--- src/rtl/timer_pkg.sv ---
// ---------------------------------------------------------------------------
// timer_pkg
// Shared definitions for the countdown timer display path.
//   SEG_BLANK   : active-low pattern with every segment off
//   SEG_DASH    : active-low pattern lighting only segment g
//   SEG_TABLE   : active-low {g,f,e,d,c,b,a} patterns for BCD digits 0..9
//   digit_idx_t : which of the four display positions is being scanned
// ---------------------------------------------------------------------------
package timer_pkg;

    localparam logic [6:0] SEG_BLANK = 7'b1111111;
    localparam logic [6:0] SEG_DASH  = 7'b0111111;

    // Element [k] holds the pattern for digit k (element 9 is written first).
    localparam logic [9:0][6:0] SEG_TABLE = {
        7'b0010000,  // 9
        7'b0000000,  // 8
        7'b1111000,  // 7
        7'b0000010,  // 6
        7'b0010010,  // 5
        7'b0011001,  // 4
        7'b0110000,  // 3
        7'b0100100,  // 2
        7'b1111001,  // 1
        7'b1000000   // 0
    };

    // Scan order: rightmost digit first, leftmost position is always blank.
    typedef enum logic [1:0] {
        DIGIT_SEC_UNI = 2'd0,
        DIGIT_SEC_DEC = 2'd1,
        DIGIT_MIN     = 2'd2,
        DIGIT_BLANK   = 2'd3
    } digit_idx_t;

endpackage

--- src/rtl/bcd_to_seg7.sv ---
// ---------------------------------------------------------------------------
// bcd_to_seg7
// Combinational BCD to active-low seven-segment decoder.
// Ports:
//   bcd : 4-bit BCD value
//   seg : active-low segments {g,f,e,d,c,b,a}; values above 9 show a dash
// ---------------------------------------------------------------------------
module bcd_to_seg7
    import timer_pkg::*;
(
    input  logic [3:0] bcd,
    output logic [6:0] seg
);

    always_comb begin
        seg = SEG_DASH;
        if (bcd <= 4'd9) begin
            seg = SEG_TABLE[bcd];
        end
    end

endmodule

--- src/rtl/timer_display.sv ---
// ---------------------------------------------------------------------------
// timer_display
// Multiplexed four-digit driver for an M:SS countdown timer. A prescaler
// sets how long each digit stays lit; the BCD inputs are sampled once per
// scan frame so a digit never changes halfway through a frame.
//
// Parameters:
//   SCAN_DIV     : clock cycles per digit (2..65535)
//   BLINK_FRAMES : scan frames per blink half-period (1..255)
// Ports:
//   clock       : rising-edge clock
//   Cn          : synchronous active-low reset
//   sec_unidade : BCD seconds units
//   sec_decimal : BCD seconds tens
//   min         : BCD minutes
//   zero        : timer has reached 0:00 (only used with blink enabled)
//   an          : active-low digit enables, an[0] = rightmost digit
//   seg         : active-low segments {g,f,e,d,c,b,a}
//   dp_n        : active-low colon/decimal point, lit with the minutes digit
//
// Build option: define TIMER_DISPLAY_BLINK_EN to blank the whole display
// on alternating groups of BLINK_FRAMES frames while zero is high.
// ---------------------------------------------------------------------------
module timer_display
    import timer_pkg::*;
#(
    parameter int unsigned SCAN_DIV     = 4,
    parameter int unsigned BLINK_FRAMES = 8
) (
    input  logic       clock,
    input  logic       Cn,
    input  logic [3:0] sec_unidade,
    input  logic [3:0] sec_decimal,
    input  logic [3:0] min,
    input  logic       zero,
    output logic [3:0] an,
    output logic [6:0] seg,
    output logic       dp_n
);

    localparam logic [15:0] TICK_AT = 16'(SCAN_DIV - 1);

    logic [15:0] prescaler;
    digit_idx_t  index;
    digit_idx_t  index_next;
    logic [11:0] snapshot;
    logic        tick;
    logic        frame_wrap;
    logic [3:0]  nibble;
    logic [6:0]  digit_seg;
    logic [3:0]  an_next;
    logic [6:0]  seg_next;
    logic        dp_next;
    logic        blank_all;

    assign tick       = (prescaler == TICK_AT);
    assign frame_wrap = tick && (index == DIGIT_BLANK);

    // Digit index advances one position per tick and wraps 3 -> 0.
    always_comb begin
        index_next = index;
        if (tick) begin
            index_next = digit_idx_t'(index + 2'd1);
        end
    end

    // Pick the snapshot nibble for the digit currently being scanned.
    always_comb begin
        nibble = 4'd0;
        case (index)
            DIGIT_SEC_UNI: nibble = snapshot[3:0];
            DIGIT_SEC_DEC: nibble = snapshot[7:4];
            DIGIT_MIN:     nibble = snapshot[11:8];
            default:       nibble = 4'd0;
        endcase
    end

    bcd_to_seg7 u_decode (
        .bcd (nibble),
        .seg (digit_seg)
    );

    // Next output values; the blank position still enables its anode.
    always_comb begin
        an_next        = 4'b1111;
        an_next[index] = 1'b0;
        seg_next       = (index == DIGIT_BLANK) ? SEG_BLANK : digit_seg;
        dp_next        = (index != DIGIT_MIN);
        if (blank_all) begin
            an_next = 4'b1111;
        end
    end

    // Scan state, input snapshot and registered outputs; reset wins over
    // any tick or capture on the same edge.
    always_ff @(posedge clock) begin
        if (!Cn) begin
            prescaler <= 16'd0;
            index     <= DIGIT_SEC_UNI;
            snapshot  <= 12'd0;
            an        <= 4'b1111;
            seg       <= SEG_BLANK;
            dp_n      <= 1'b1;
        end else begin
            prescaler <= tick ? 16'd0 : prescaler + 16'd1;
            index     <= index_next;
            if (frame_wrap) begin
                snapshot <= {min, sec_decimal, sec_unidade};
            end
            an   <= an_next;
            seg  <= seg_next;
            dp_n <= dp_next;
        end
    end

`ifdef TIMER_DISPLAY_BLINK_EN
    localparam logic [7:0] FRAME_LAST = 8'(BLINK_FRAMES - 1);

    logic [7:0] frame_cnt;
    logic       blink_phase;

    // Gating with zero lets normal scanning return on the very edge where
    // zero is seen low, before the phase register has been cleared.
    assign blank_all = zero && blink_phase;

    // Count frame wraps while zero is high and flip the phase every
    // BLINK_FRAMES wraps; zero low restarts the pattern from phase 0.
    always_ff @(posedge clock) begin
        if (!Cn || !zero) begin
            frame_cnt   <= 8'd0;
            blink_phase <= 1'b0;
        end else if (frame_wrap) begin
            if (frame_cnt == FRAME_LAST) begin
                frame_cnt   <= 8'd0;
                blink_phase <= ~blink_phase;
            end else begin
                frame_cnt <= frame_cnt + 8'd1;
            end
        end
    end
`else
    logic unused_zero;

    assign unused_zero = zero;
    assign blank_all   = 1'b0;
`endif

endmodule

--- config.mk ---
export PLATFORM = asap7
export DESIGN_NAME = timer_display
export DESIGN_NICKNAME = d
export VERILOG_FILES = /design/src/rtl/timer_pkg.sv /design/src/rtl/bcd_to_seg7.sv /design/src/rtl/timer_display.sv
export SDC_FILE = /design/constraint.sdc
export NUM_CORES = 1
export LEC_CHECK = 0
export CAP_MARGIN = 30
export CORE_MARGIN = 2
export CORE_UTILIZATION = 30
export CORNER = TC
export CTS_CLUSTER_DIAMETER = 25
export CTS_CLUSTER_SIZE = 10
export DETAILED_ROUTE_END_ITERATION = 8
export DONT_BUFFER_PORTS = 1
export PLACE_DENSITY = 0.48
export SETUP_SLACK_MARGIN = 15.0
export SLEW_MARGIN = 20
export SYNTH_ARGS = -nofsm -noshare
export SYNTH_HDL_FRONTEND = slang
export SYNTH_HIERARCHICAL = 1
export SYNTH_MINIMUM_KEEP_SIZE = 0
export SYNTH_SLANG_ARGS = --single-unit
--- constraint.sdc ---
# times in ps, capacitances in fF
create_clock -name clock -period 290 [get_ports clock]
set_clock_uncertainty 20 [all_clocks]
set_input_delay 29 -clock clock [delete_from_list [all_inputs] [get_ports clock]]
set_output_delay 29 -clock clock [all_outputs]
set_load 2 [all_outputs]
# Word level (Yosys, flattened, before mapping)
# Memories as Yosys holds them, arrays and structs flattened.
# Cells that the tools add are included.
[op_classes] addsub=2 n_mul=0 div_mod_pow=0 n_lt_le_gt_ge=4 n_eq_ne=5 n_shift=0 n_mux=5 bitwise=3 reduce_logical=6
[ops] op="$add A16 B1 Y16 const B" n=1
[ops] op="$eq A16 B2 Y1 const B" n=1
[ops] op="$mux W7" n=2
[ops] op="$pmux W4 S3" n=1
[ops] op="$lt A4 B5 Y1 const B" n=1
[ops] op="$eq A2 B2 Y1 const B" n=2
[ops] op="$le A4 B4 Y1 const B" n=1
[ops] op="$not A4 Y4" n=1
[ops] op="$reduce_or A2 Y1" n=2
[ops] op="$lt A2 B3 Y1 const B" n=1
[ops] op="$reduce_or A3 Y1" n=1
[ops] op="$add A2 B1 Y2 const B" n=1
[ops] op="$demux W1 S2" n=1
[ops] op="$eq A2 B1 Y1 const B" n=1
[ops] op="$ge A2 B1 Y1 const B" n=1
[ops] op="$logic_and A1 B1 Y1" n=2
[ops] op="$logic_not A2 Y1" n=1
[ops] op="$ne A2 B2 Y1 const B" n=1
[ops] op="$not A1 Y1" n=2
[ops] op="$mux W1" n=1
[word_totals] reg_bits=42 latchBits=0 mem_bits_rw=0 rom_bits=112 inputBits=15 output_inout_bits=12 word_cells=33 n_memories=1
[mem_list] name="(no name shown)" depth=16 width=7 read_ports=1 rd_ports_with_merged_regs=0 wr=0 line="bcd_to_seg7.sv:18" source="seg = SEG_TABLE[bcd];"

# Depth between registers and ports, before layout
# Gate-level depths: netlist (run 1).
[logic_depth] depth_word=5 depth_mapped=10 ltp_nobuf=7

# Cells and area by module
# Netlist (run 1), hierarchy kept.
[modules_own_cells] module="timer_display" instances=1 cells_each=202 area_per_inst_um2=26.477 seq_area_each_um2=11.956
[modules_own_cells] module="bcd_to_seg7" instances=1 cells_each=28 area_per_inst_um2=2.595 seq_area_each_um2=0.000

# Least setup slack after synthesis (run 1)
# OpenSTA, ideal clock, no wires.
[synth_path] path_type="register to register" start="register index[0]" end="register seg[5]" setup_ps=15.6 arrival_time_ps=293.3 required_ps=254.4 path_slack_ps=-38.9 stages_incl_launch_ff=10 path_buffers=2 period_less_slack_ps=328.9 cell_sequence="DFFHQNx1 -> BUFx2 -> BUFx2 -> NAND2x1 -> OA211x2 -> AO21x1 -> INVx1 -> AND3x1 -> AO221x2 -> OR2x2"
[synth_between] elab_chain_len=5 elab_cells_between_ends=10 cone_classes="order compare: 1; eq/ne: 3; mux: 2; bitwise: 1; reduce/logical: 2; memory: 1"
[synth_rtl] element="from (decl)" line="timer_display.sv:44" source="digit_idx_t index;"
[synth_rtl] element="from (signal assigned)" line="timer_display.sv:106" source="index <= index_next;"
[synth_rtl] element="$eq A2 B2 Y1, or another cell as far along" line="timer_display.sv:70" source="case (index)"
[synth_rtl] element="$pmux W4 S3 (*)" line="timer_display.sv:70"
[synth_rtl] element="via nibble[3]" line="timer_display.sv:49" source="logic [3:0] nibble;"
[synth_rtl] element="$le A4 B4 Y1" line="bcd_to_seg7.sv:17" source="if (bcd <= 4'd9) begin"
[synth_rtl] element="$not A1 Y1 (no source line)"
[synth_rtl] element="$reduce_or A3 Y1 (no source line)"
[synth_rtl] element="to (signal assigned)" line="timer_display.sv:111" source="seg <= seg_next;"
[synth_rtl] element="to (decl)" line="timer_display.sv:37" source="output logic [6:0] seg,"
# Mark *: on every way through the listed nets, which the timed path passes. The rest lies on a longest branch. The select of a mux whose other input is x is not followed.
# A chain may end at the register's enable or synchronous reset.

# Worst setup path after layout (run 1)
# Same ends and word-level chain as after synthesis.

==> metrics.txt, run 1 <==
Hold WS=4.76 ps; core box area=92.4 um^2; Synth cell types=29; FF-to-FF End=seg[5]$_SDFF_PP1_; crit start category=register; Chip Height=13.8 um; final worst path period share=98.9%; Synth Flop Type=DFFHQNx1; area taken by multi-input logic gates=14.9 um^2; Final Total Pwr=316 uW; switching share of total power=26.4%; post-synthesis register bit count=41; DIE AREA=192 um^2; Fill cells=465; Post-DP HPWL=390 um; GP Congestion=0.529; Final Worst Setup Slack=3.16 ps; largest family of logic cells by synthesized area=simple AND/OR/NAND/NOR gates; worst hold stages=3; crit path launch=index[0]$_SDFFE_PN0P_; r2r worst-path depth=8; global route overflow=0; Port Buffers=0; share of power burned in combinational logic=15.8%; Overall Global Routing Usage=3.62%; Min-Delay Path Class=input port to register; type of the worst setup path=register to register; CTS Root Cell=BUFx2; DRT antenna net count=0; NetSw=83.5 uW; share of layout cells above drive strength 1=44.3%; Routed WL=580 um; Worst Min Path Start=sec_unidade[1]; CTS clk-pin slew, worst paths=39 ps; CTS max path bufs=2; status=finished, final reports clean; VDD IR-drop max=2.26 mV; Clock power frac=29.4%; PD cells=8730 nW/um^2; Slew Limit Fails=0; clock sink count=41; storage element area=12.0 um^2; Syn Inst Count=230; Cell Area, Placed=31.9 um^2; wire per inst=1.66 um; Util after Layout=39.1%; area added between synthesis and finish=24.4%; DRC viols=0; Die W=13.8 um; design internal power=232 uW; worst skew pair latency=57 ps; Starting Density=31.5%; relative slew slack=65.5%; simple-gate portion of the synthesized area=34.5%; setup_tns=0 ps; crit path DAT=313 ps; final non-filler cell total=350; DRT Pass-1 Iters=4; Inst Count DP=306; Max Fclk=3490 MHz; post-synthesis adder-cell area fraction=0%; crit path max fanout=7; Area contributors post-synth=DFFHQNx1, NAND2x1, OR5x1; synthesized area=29.1 um^2; vias in the first global route=1982; top-count cell post-synth=DFFHQNx1; Max-Cap Viols=0; Avg Vias per Cell=6.18; Pleak=37.1 nW; row count=35; Worst EP required=316 ps; Worst-Margin Slew=110 ps; sequential share of power=54.8%; ANT cells=0; Ys Warns=33; Syn Nets=245; Final Hold Fails=0; drt initial violations=58; hold endpoint=snapshot[1]$_SDFFE_PN0P_; first-pass GRT wire length=933 um; FFs w/ async S/R, synth=0%; Syn Area/Cell=0.126 um^2; post-synthesis sequential area ratio=41.1%; Worst Setup Slack post-DPL=-1.86 ps; post-synth top area share=41.1%; cts bufs inserted=5; largest net degree at the start of global routing=34; top cells by count, synth=DFFHQNx1, INVx1, NAND2x1; RSZ-0062 raised after global routing=yes; min Tclk post-route=287 ps; final setup violation count=0; XOR/XNOR share of the synthesized area=1.10%; Nets=294; worst r2r src=index[0]$_SDFFE_PN0P_; # IOs=27; area leader, netlist=DFFHQNx1; vias=2163; flop2flop setup slack=3 ps; Compound-Gate Fraction of Synth Area=12.7%; CP Capture Type=register; final instance area=36.2 um^2; CTS tree=built; CTS H-tree depth=2
[layout by cell type (no fill, tap or decap), drive strengths merged]
master | synthesis | layout
AND2 | 6 | 6
AND3 | 11 | 11
AND4 | 16 | 16
AND5 | 1 | 1
AO21 | 11 | 11
AO221 | 1 | 1
AO32 | 1 | 1
AOI22 | 2 | 2
BUF | 18 | 65
DFFHQN | 41 | 41
INV | 32 | 34
NAND2 | 20 | 20
NAND3 | 1 | 2
NOR2 | 4 | 4
OA21 | 3 | 3
OA211 | 14 | 14
OAI21 | 2 | 2
OR2 | 13 | 13
OR3 | 9 | 9
OR4 | 7 | 7
OR5 | 15 | 15
XOR2 | 2 | 2
[how the worst max path moves through the flow]
stage                                   end  cells past startpoint
final                     seg[5]$_SDFF_PP1_                      8
after global routing      seg[5]$_SDFF_PP1_                      8
after CTS                 seg[5]$_SDFF_PP1_                      8
after detailed placement  seg[3]$_SDFF_PP1_                      8
after global placement    seg[3]$_SDFF_PP1_                      7
after floorplan           seg[3]$_SDFF_PP1_                     10
[per-layer routing]
metal	up-vias	global-route usage (%)	wire length, um
M6	0	0	0
M7	-	0	0
M5	0	1.11	13
M2	1154	8.75	266
M1	906	-	-
M4	16	1.55	43
M3	87	6.35	257
[layout make-up]
cell class	count	area share (%)
clock buffer	6	1.57
clock inverter	2	0.403
inverter	32	4.03
multi-input combinational	140	41.1
sequential	41	33.1
tap	70	5.65
timing repair buffer	59	14.2
[power groups by stage]
stage	clock network, mW	logic (mW)	registers (mW)
after CTS	0.0946	0.0474	0.173
after global placement	0	0.0378	0.181
after detailed placement	0	0.0379	0.181
after floorplan	0	0.0352	0.181
final	0.0928	0.0500	0.173
after global routing	0.0995	0.0528	0.173
[state kept, by name (all words and copies together), names as in the netlist]
| register | flops |
|---|---|
| an | 4 |
| index | 2 |
| prescaler | 16 |
| seg | 7 |
| snapshot | 12 |
[repair_timing]
action | 4_1_cts | 5_1_grt
cloned | 1 | 2
resized for setup | 6 | 10
setup endpoints to repair | 12 | 23
endpoints found under the hold margin | 41 | 4
pin swaps | 9 | 13
hold buffers | 22 | 4
setup buffers | 4 | 3
[cells by family after synthesis]
family | after synthesis
and+or+nand+nor | 103
DFF | 41
xor gates and xnor gates | 2
buffers and inverters | 50
AOI/OAI and AO/OA | 34
[worst max-delay path: stages (launching register included)]
cell and delay [ps]:
DFFHQNx1 70, BUFx6f 27, NAND2x1 9, OA211x2 35, AO21x2 36, INVx2 14
AND3x1 25, AO221x2 21, OR2x2 19
Note: power is estimated with default switching activity, not from simulation.
==> inputs of run 2 (changes only) <==
--- a/config.mk
+++ b/config.mk
@@ -7,13 +7,13 @@
 export LEC_CHECK = 0
 export CAP_MARGIN = 30
 export CORE_MARGIN = 2
-export CORE_UTILIZATION = 30
+export CORE_UTILIZATION = 34
 export CORNER = TC
 export CTS_CLUSTER_DIAMETER = 25
 export CTS_CLUSTER_SIZE = 10
 export DETAILED_ROUTE_END_ITERATION = 8
 export DONT_BUFFER_PORTS = 1
-export PLACE_DENSITY = 0.48
+export PLACE_DENSITY = 0.52
 export SETUP_SLACK_MARGIN = 15.0
 export SLEW_MARGIN = 20
 export SYNTH_ARGS = -nofsm -noshare
==> run 2 against run 1 <==
  * The run now ends with negative setup slack unresolved
  * Register-to-register slack worse by 5 ps
  * Cell count fell by 2.9%
  * Utilization grew 4.4 points
  * Global-route usage up 0.11 points
  * Power decreased by 4.6%
  * Wire length decreased by 2.2%
  * Critical path type unchanged
  * Largest cell class unchanged
==> metrics.txt, run 2 (same netlist as run 1, synthesis figures left out) <==
Min-Delay Path Class=input port to register; drt initial violations=53; NetSw=77.5 uW; Clock power frac=26.4%; Port Buffers=0; DRC viols=0; crit path DAT=325 ps; # IOs=27; CTS Root Cell=BUFx2; Buf+Inv Stages, Crit Path=1; Final Total Pwr=301 uW; Post-DP HPWL=382 um; Most flops, register=prescaler; Max-Cap Viols=0; wire per inst=1.67 um; flip-flop count of the largest register after layout=16; Starting Density=35.5%; Die W=13.2 um; area added between synthesis and finish=22.6%; Slew Limit Fails=0; DRT antenna net count=0; first-pass GRT wire length=878 um; CTS clk-pin slew, worst paths=37 ps; WL M4=45 um; Worst Setup Slack post-DPL=-2.36 ps; CTS max path bufs=2; crit start category=register; setup_tns=-1.83 ps; clock sink count=41; final setup violation count=1; Util after Layout=43.6%; Final Worst Setup Slack=-1.83 ps; commonest non-fill, non-tap cell in the layout=DFFHQNx1; Worst path max stage delay=69 ps; failing checks=negative setup slack; M3 wire len=255 um; crit-path cells=BUFx6f > OA21x2 > AO21x2 > OR2x6 > AO32x1 > OR3x1 > OR2x2; share of layout cells above drive strength 1=43.1%; switching share of total power=25.8%; biggest regs=prescaler (16), snapshot (12), seg (7); Pleak=37.0 nW; Nets=289; worst skew pair latency=54 ps; core box area=81.8 um^2; commonest non-fill, non-tap cells in the layout=DFFHQNx1, INVx1, BUFx2, BUFx3, NAND2x1; Worst EP required=323 ps; CP Capture Type=register; global route overflow=0; CTS tree=built; design internal power=224 uW; ANT cells=0; DIE AREA=175 um^2; Fill cells=438; Chip Height=13.2 um; PD cells=8450 nW/um^2; sequential share of power=57.5%; Max Fclk=3430 MHz; final worst path period share=101%; type of the worst setup path=register to register; Final Hold Fails=0; Avg Vias per Cell=6.23; DRT Pass-1 Iters=4; VDD IR-drop max=2.08 mV; min Tclk post-route=292 ps; family with the most delay on the worst path=compound AO/OA/AOI/OAI gates; row count=33; GP Congestion=0.528; share of power burned in combinational logic=16.1%; status=finished, violations left; vias=2118; CTS H-tree depth=2; Routed WL=567 um; Overall Global Routing Usage=3.73%; Crit-path slowest cell=DFFHQNx1; wire length on M2=247 um; relative slew slack=64.3%; cts bufs inserted=5; Worst-Margin Slew=114 ps; vias in the first global route=1944; largest net degree at the start of global routing=35; RSZ-0062 raised after global routing=yes; crit path max fanout=8
==> run 2: changes by cell type in the layout (fill, tap and decap cells not counted) <==
cell and change:
INVx3 -2, BUFx10 -1, BUFx6f +3, BUFx2 -5
BUFx4f -1
==> run 2: cell type report <==
class / instances / area (um^2) / area share (%)
multi-input combinational: 140 / 14.9 / 41.7
inverter: 32 / 1.46 / 4.09
timing repair buffer: 54 / 4.90 / 13.7
sequential: 41 / 12.0 / 33.5
clock buffer: 7 / 0.554 / 1.55
tap: 66 / 1.92 / 5.40
==> run 2: layer usage <==
metal | track usage, % | part of all wire (%)
M4 | 1.69 | 7.9
M2 | 8.62 | 44
M3 | 6.67 | 45
M6 | 0 | 0
M5 | 1.35 | 3.2
M7 | 0 | 0
==> run 2: repair_timing <==
item	CTS	global route
resized for setup	3	16
hold buffers	19	1
setup endpoints to repair	8	25
cloned	0	3
pin swaps	3	18
hold endpoints to repair	40	1
setup buffers	2	4
==> run 2: worst min-delay path, delay by kind of cell <==
kind | cells | cell delay (ps)
buffers and inverters | 1 | 13
AND/OR/NAND/NOR | 1 | 15
AO/OA/AOI/OAI | 1 | 22
==> run 2: per-stage QoR <==
step                      area [um^2]  std cells  hold WS (ps)
final                            35.6        340          5.97
after global routing             35.6        340          1.40
after CTS                        34.1        332          2.81
after detailed placement         31.9        304          11.1
after global placement           31.9        304          10.5
after floorplan                  29.7        230          24.3
==> run 2: worst paths after layout <==
kind,startpoint,to,slack (ps),cells past startpoint
worst max-delay path,index[0]$_SDFFE_PN0P_,seg[3]$_SDFF_PP1_,-2,7
worst min-delay path,sec_decimal[1],snapshot[5]$_SDFFE_PN0P_,6,3
worst max register to register,index[0]$_SDFFE_PN0P_,seg[3]$_SDFF_PP1_,-2,7
worst min register to register,prescaler[15]$_SDFF_PP0_,prescaler[15]$_SDFF_PP0_,49,2
==> run 2: power groups by stage <==
stage | registers [mW] | clock network (mW) | logic (mW)
after global routing | 0.173 | 0.0874 | 0.0510
after CTS | 0.173 | 0.0820 | 0.0448
after global placement | 0.180 | 0 | 0.0380
after detailed placement | 0.181 | 0 | 0.0382
final | 0.173 | 0.0796 | 0.0484
after floorplan | 0.181 | 0 | 0.0352
==> inputs of run 3 (changes only) <==
--- a/config.mk
+++ b/config.mk
@@ -7,13 +7,13 @@
 export LEC_CHECK = 0
 export CAP_MARGIN = 30
 export CORE_MARGIN = 2
-export CORE_UTILIZATION = 34
+export CORE_UTILIZATION = 56
 export CORNER = TC
 export CTS_CLUSTER_DIAMETER = 25
 export CTS_CLUSTER_SIZE = 10
 export DETAILED_ROUTE_END_ITERATION = 8
 export DONT_BUFFER_PORTS = 1
-export PLACE_DENSITY = 0.52
+export PLACE_DENSITY = 0.77
 export SETUP_SLACK_MARGIN = 15.0
 export SLEW_MARGIN = 20
 export SYNTH_ARGS = -nofsm -noshare
==> run 3 against run 2 <==
  * Global-route usage increased by 1.3 points
  * The run now ends clean
  * Critical path depth unchanged
  * Critical path type unchanged
  * Die area decreased by 28%
  * Cell count decreased by 5.6%
  * Highest routed layer unchanged
==> metrics.txt, run 3 (same netlist as run 1, synthesis figures left out) <==
status=finished, final reports clean; cts bufs inserted=5; CTS Root Cell=BUFx2; wire per inst=1.58 um; Overall Global Routing Usage=5.02%; share of layout cells above drive strength 1=40.1%; biggest regs=prescaler (16), snapshot (12), seg (7); CP Capture Type=register; Chip Height=11.2 um; PD cells=10300 nW/um^2; Inst Count DP=283; Min-Delay Path Class=input port to register; crit start category=register; Slew Limit Fails=0; DRT antenna net count=0; Pleak=35.2 nW; GP Congestion=0.549; CTS tree=built; Max-Cap Viols=0; DIE AREA=126 um^2; final setup violation count=0; area added between synthesis and finish=18.5%; vias=2117; Worst EP required=328 ps; worst r2r src=index[0]$_SDFFE_PN0P_; Most flops, register=prescaler; final instance area=34.4 um^2; # IOs=27; CTS max path bufs=2; VDD IR-drop max=2.53 mV; Post-DP HPWL=350 um; vias in the first global route=1966; Cell Area, Placed=30.9 um^2; Worst Setup Slack post-DPL=-3.37 ps; crit path max fanout=8; final worst path period share=98.7%; RSZ-0062 raised after global routing=yes; DRT Pass-1 Iters=4; Worst-Margin Slew=119 ps; Worst Min Path Start=sec_decimal[1]; Starting Density=58.1%; Max Fclk=3500 MHz; core box area=50.0 um^2; drt initial violations=68; crit path DAT=324 ps; setup_tns=0 ps; Final Total Pwr=355 uW; Port Buffers=0; worst skew pair latency=55 ps; Routed WL=507 um; Nets=283; ANT cells=0; final non-filler cell total=321; relative slew slack=62.8%; DRC viols=0; row count=26; Avg Vias per Cell=6.60; first-pass GRT wire length=838 um; CTS H-tree depth=2; Die W=11.2 um; commonest non-fill, non-tap cells in the layout=DFFHQNx1, INVx1, BUFx3, BUFx2, NAND2x1; Final Worst Setup Slack=3.91 ps; clock sink count=41; wire length on M2=193 um; flip-flop count of the largest register after layout=16; max layer used=M5; global route overflow=0; type of the worst setup path=register to register; CTS clk-pin slew, worst paths=41 ps; Final Hold Fails=0; commonest non-fill, non-tap cell in the layout=DFFHQNx1; M3 wire len=247 um; min Tclk post-route=286 ps; WL M4=45 um; largest net degree at the start of global routing=35; crit path launch=index[0]$_SDFFE_PN0P_
==> run 3: final timing paths <==
path | endpoint | slack, ps | cells after the start
setup / recovery | seg[3]$_SDFF_PP1_ | 4 | 7
hold / removal | snapshot[5]$_SDFFE_PN0P_ | 4 | 3
setup reg to reg | seg[3]$_SDFF_PP1_ | 4 | 7
hold reg to reg | prescaler[15]$_SDFF_PP0_ | 48 | 2
==> run 3: layout make-up <==
class	instances	area, um^2
timing repair buffer	49	4.11
fill	270	15.6
multi-input combinational	139	14.2
tap	52	1.52
sequential	41	12.0
inverter	32	1.46
clock buffer	8	1.21
==> run 3: routing by layer <==
metal	GRT usage, %	up-vias
M1	-	884
M2	10.3	1113
M3	10.3	100
M4	2.06	20
M5	1.69	0
M6	0	0
M7	0	-
==> run 3: repair_timing <==
action                     4_1_cts  5_1_grt
hold buffers                    20        0
setup buffers                    2        7
pin swaps                        1       18
setup endpoints to repair       21       25
gates cloned                     0        1
hold endpoints to repair        41        0
gates resized for setup          3        1
==> run 3: per-stage QoR <==
step	hold WS, ps	utilization (%)
6_report	4.49	68.8
5_1_grt	2.34	68.8
3_5_place_dp	10.5	61.7
4_1_cts	3.29	67.4
2_1_floorplan	24.3	-
3_3_place_gp	10.6	61.7
==> run 3: report_power, final <==
part           internal (mW)  switching, mW  total (mW)
registers              0.171        0.00171       0.173
logic                 0.0234         0.0221      0.0455
clock network         0.0805         0.0555       0.136
==> run 3: critical path: stages, from the launching register on <==
cell	delay, ps
DFFHQNx1	69
BUFx3	32
OA21x2	26
AO21x2	33
OR2x6	30
AO32x1	30
OR3x1	29
OR2x2	22
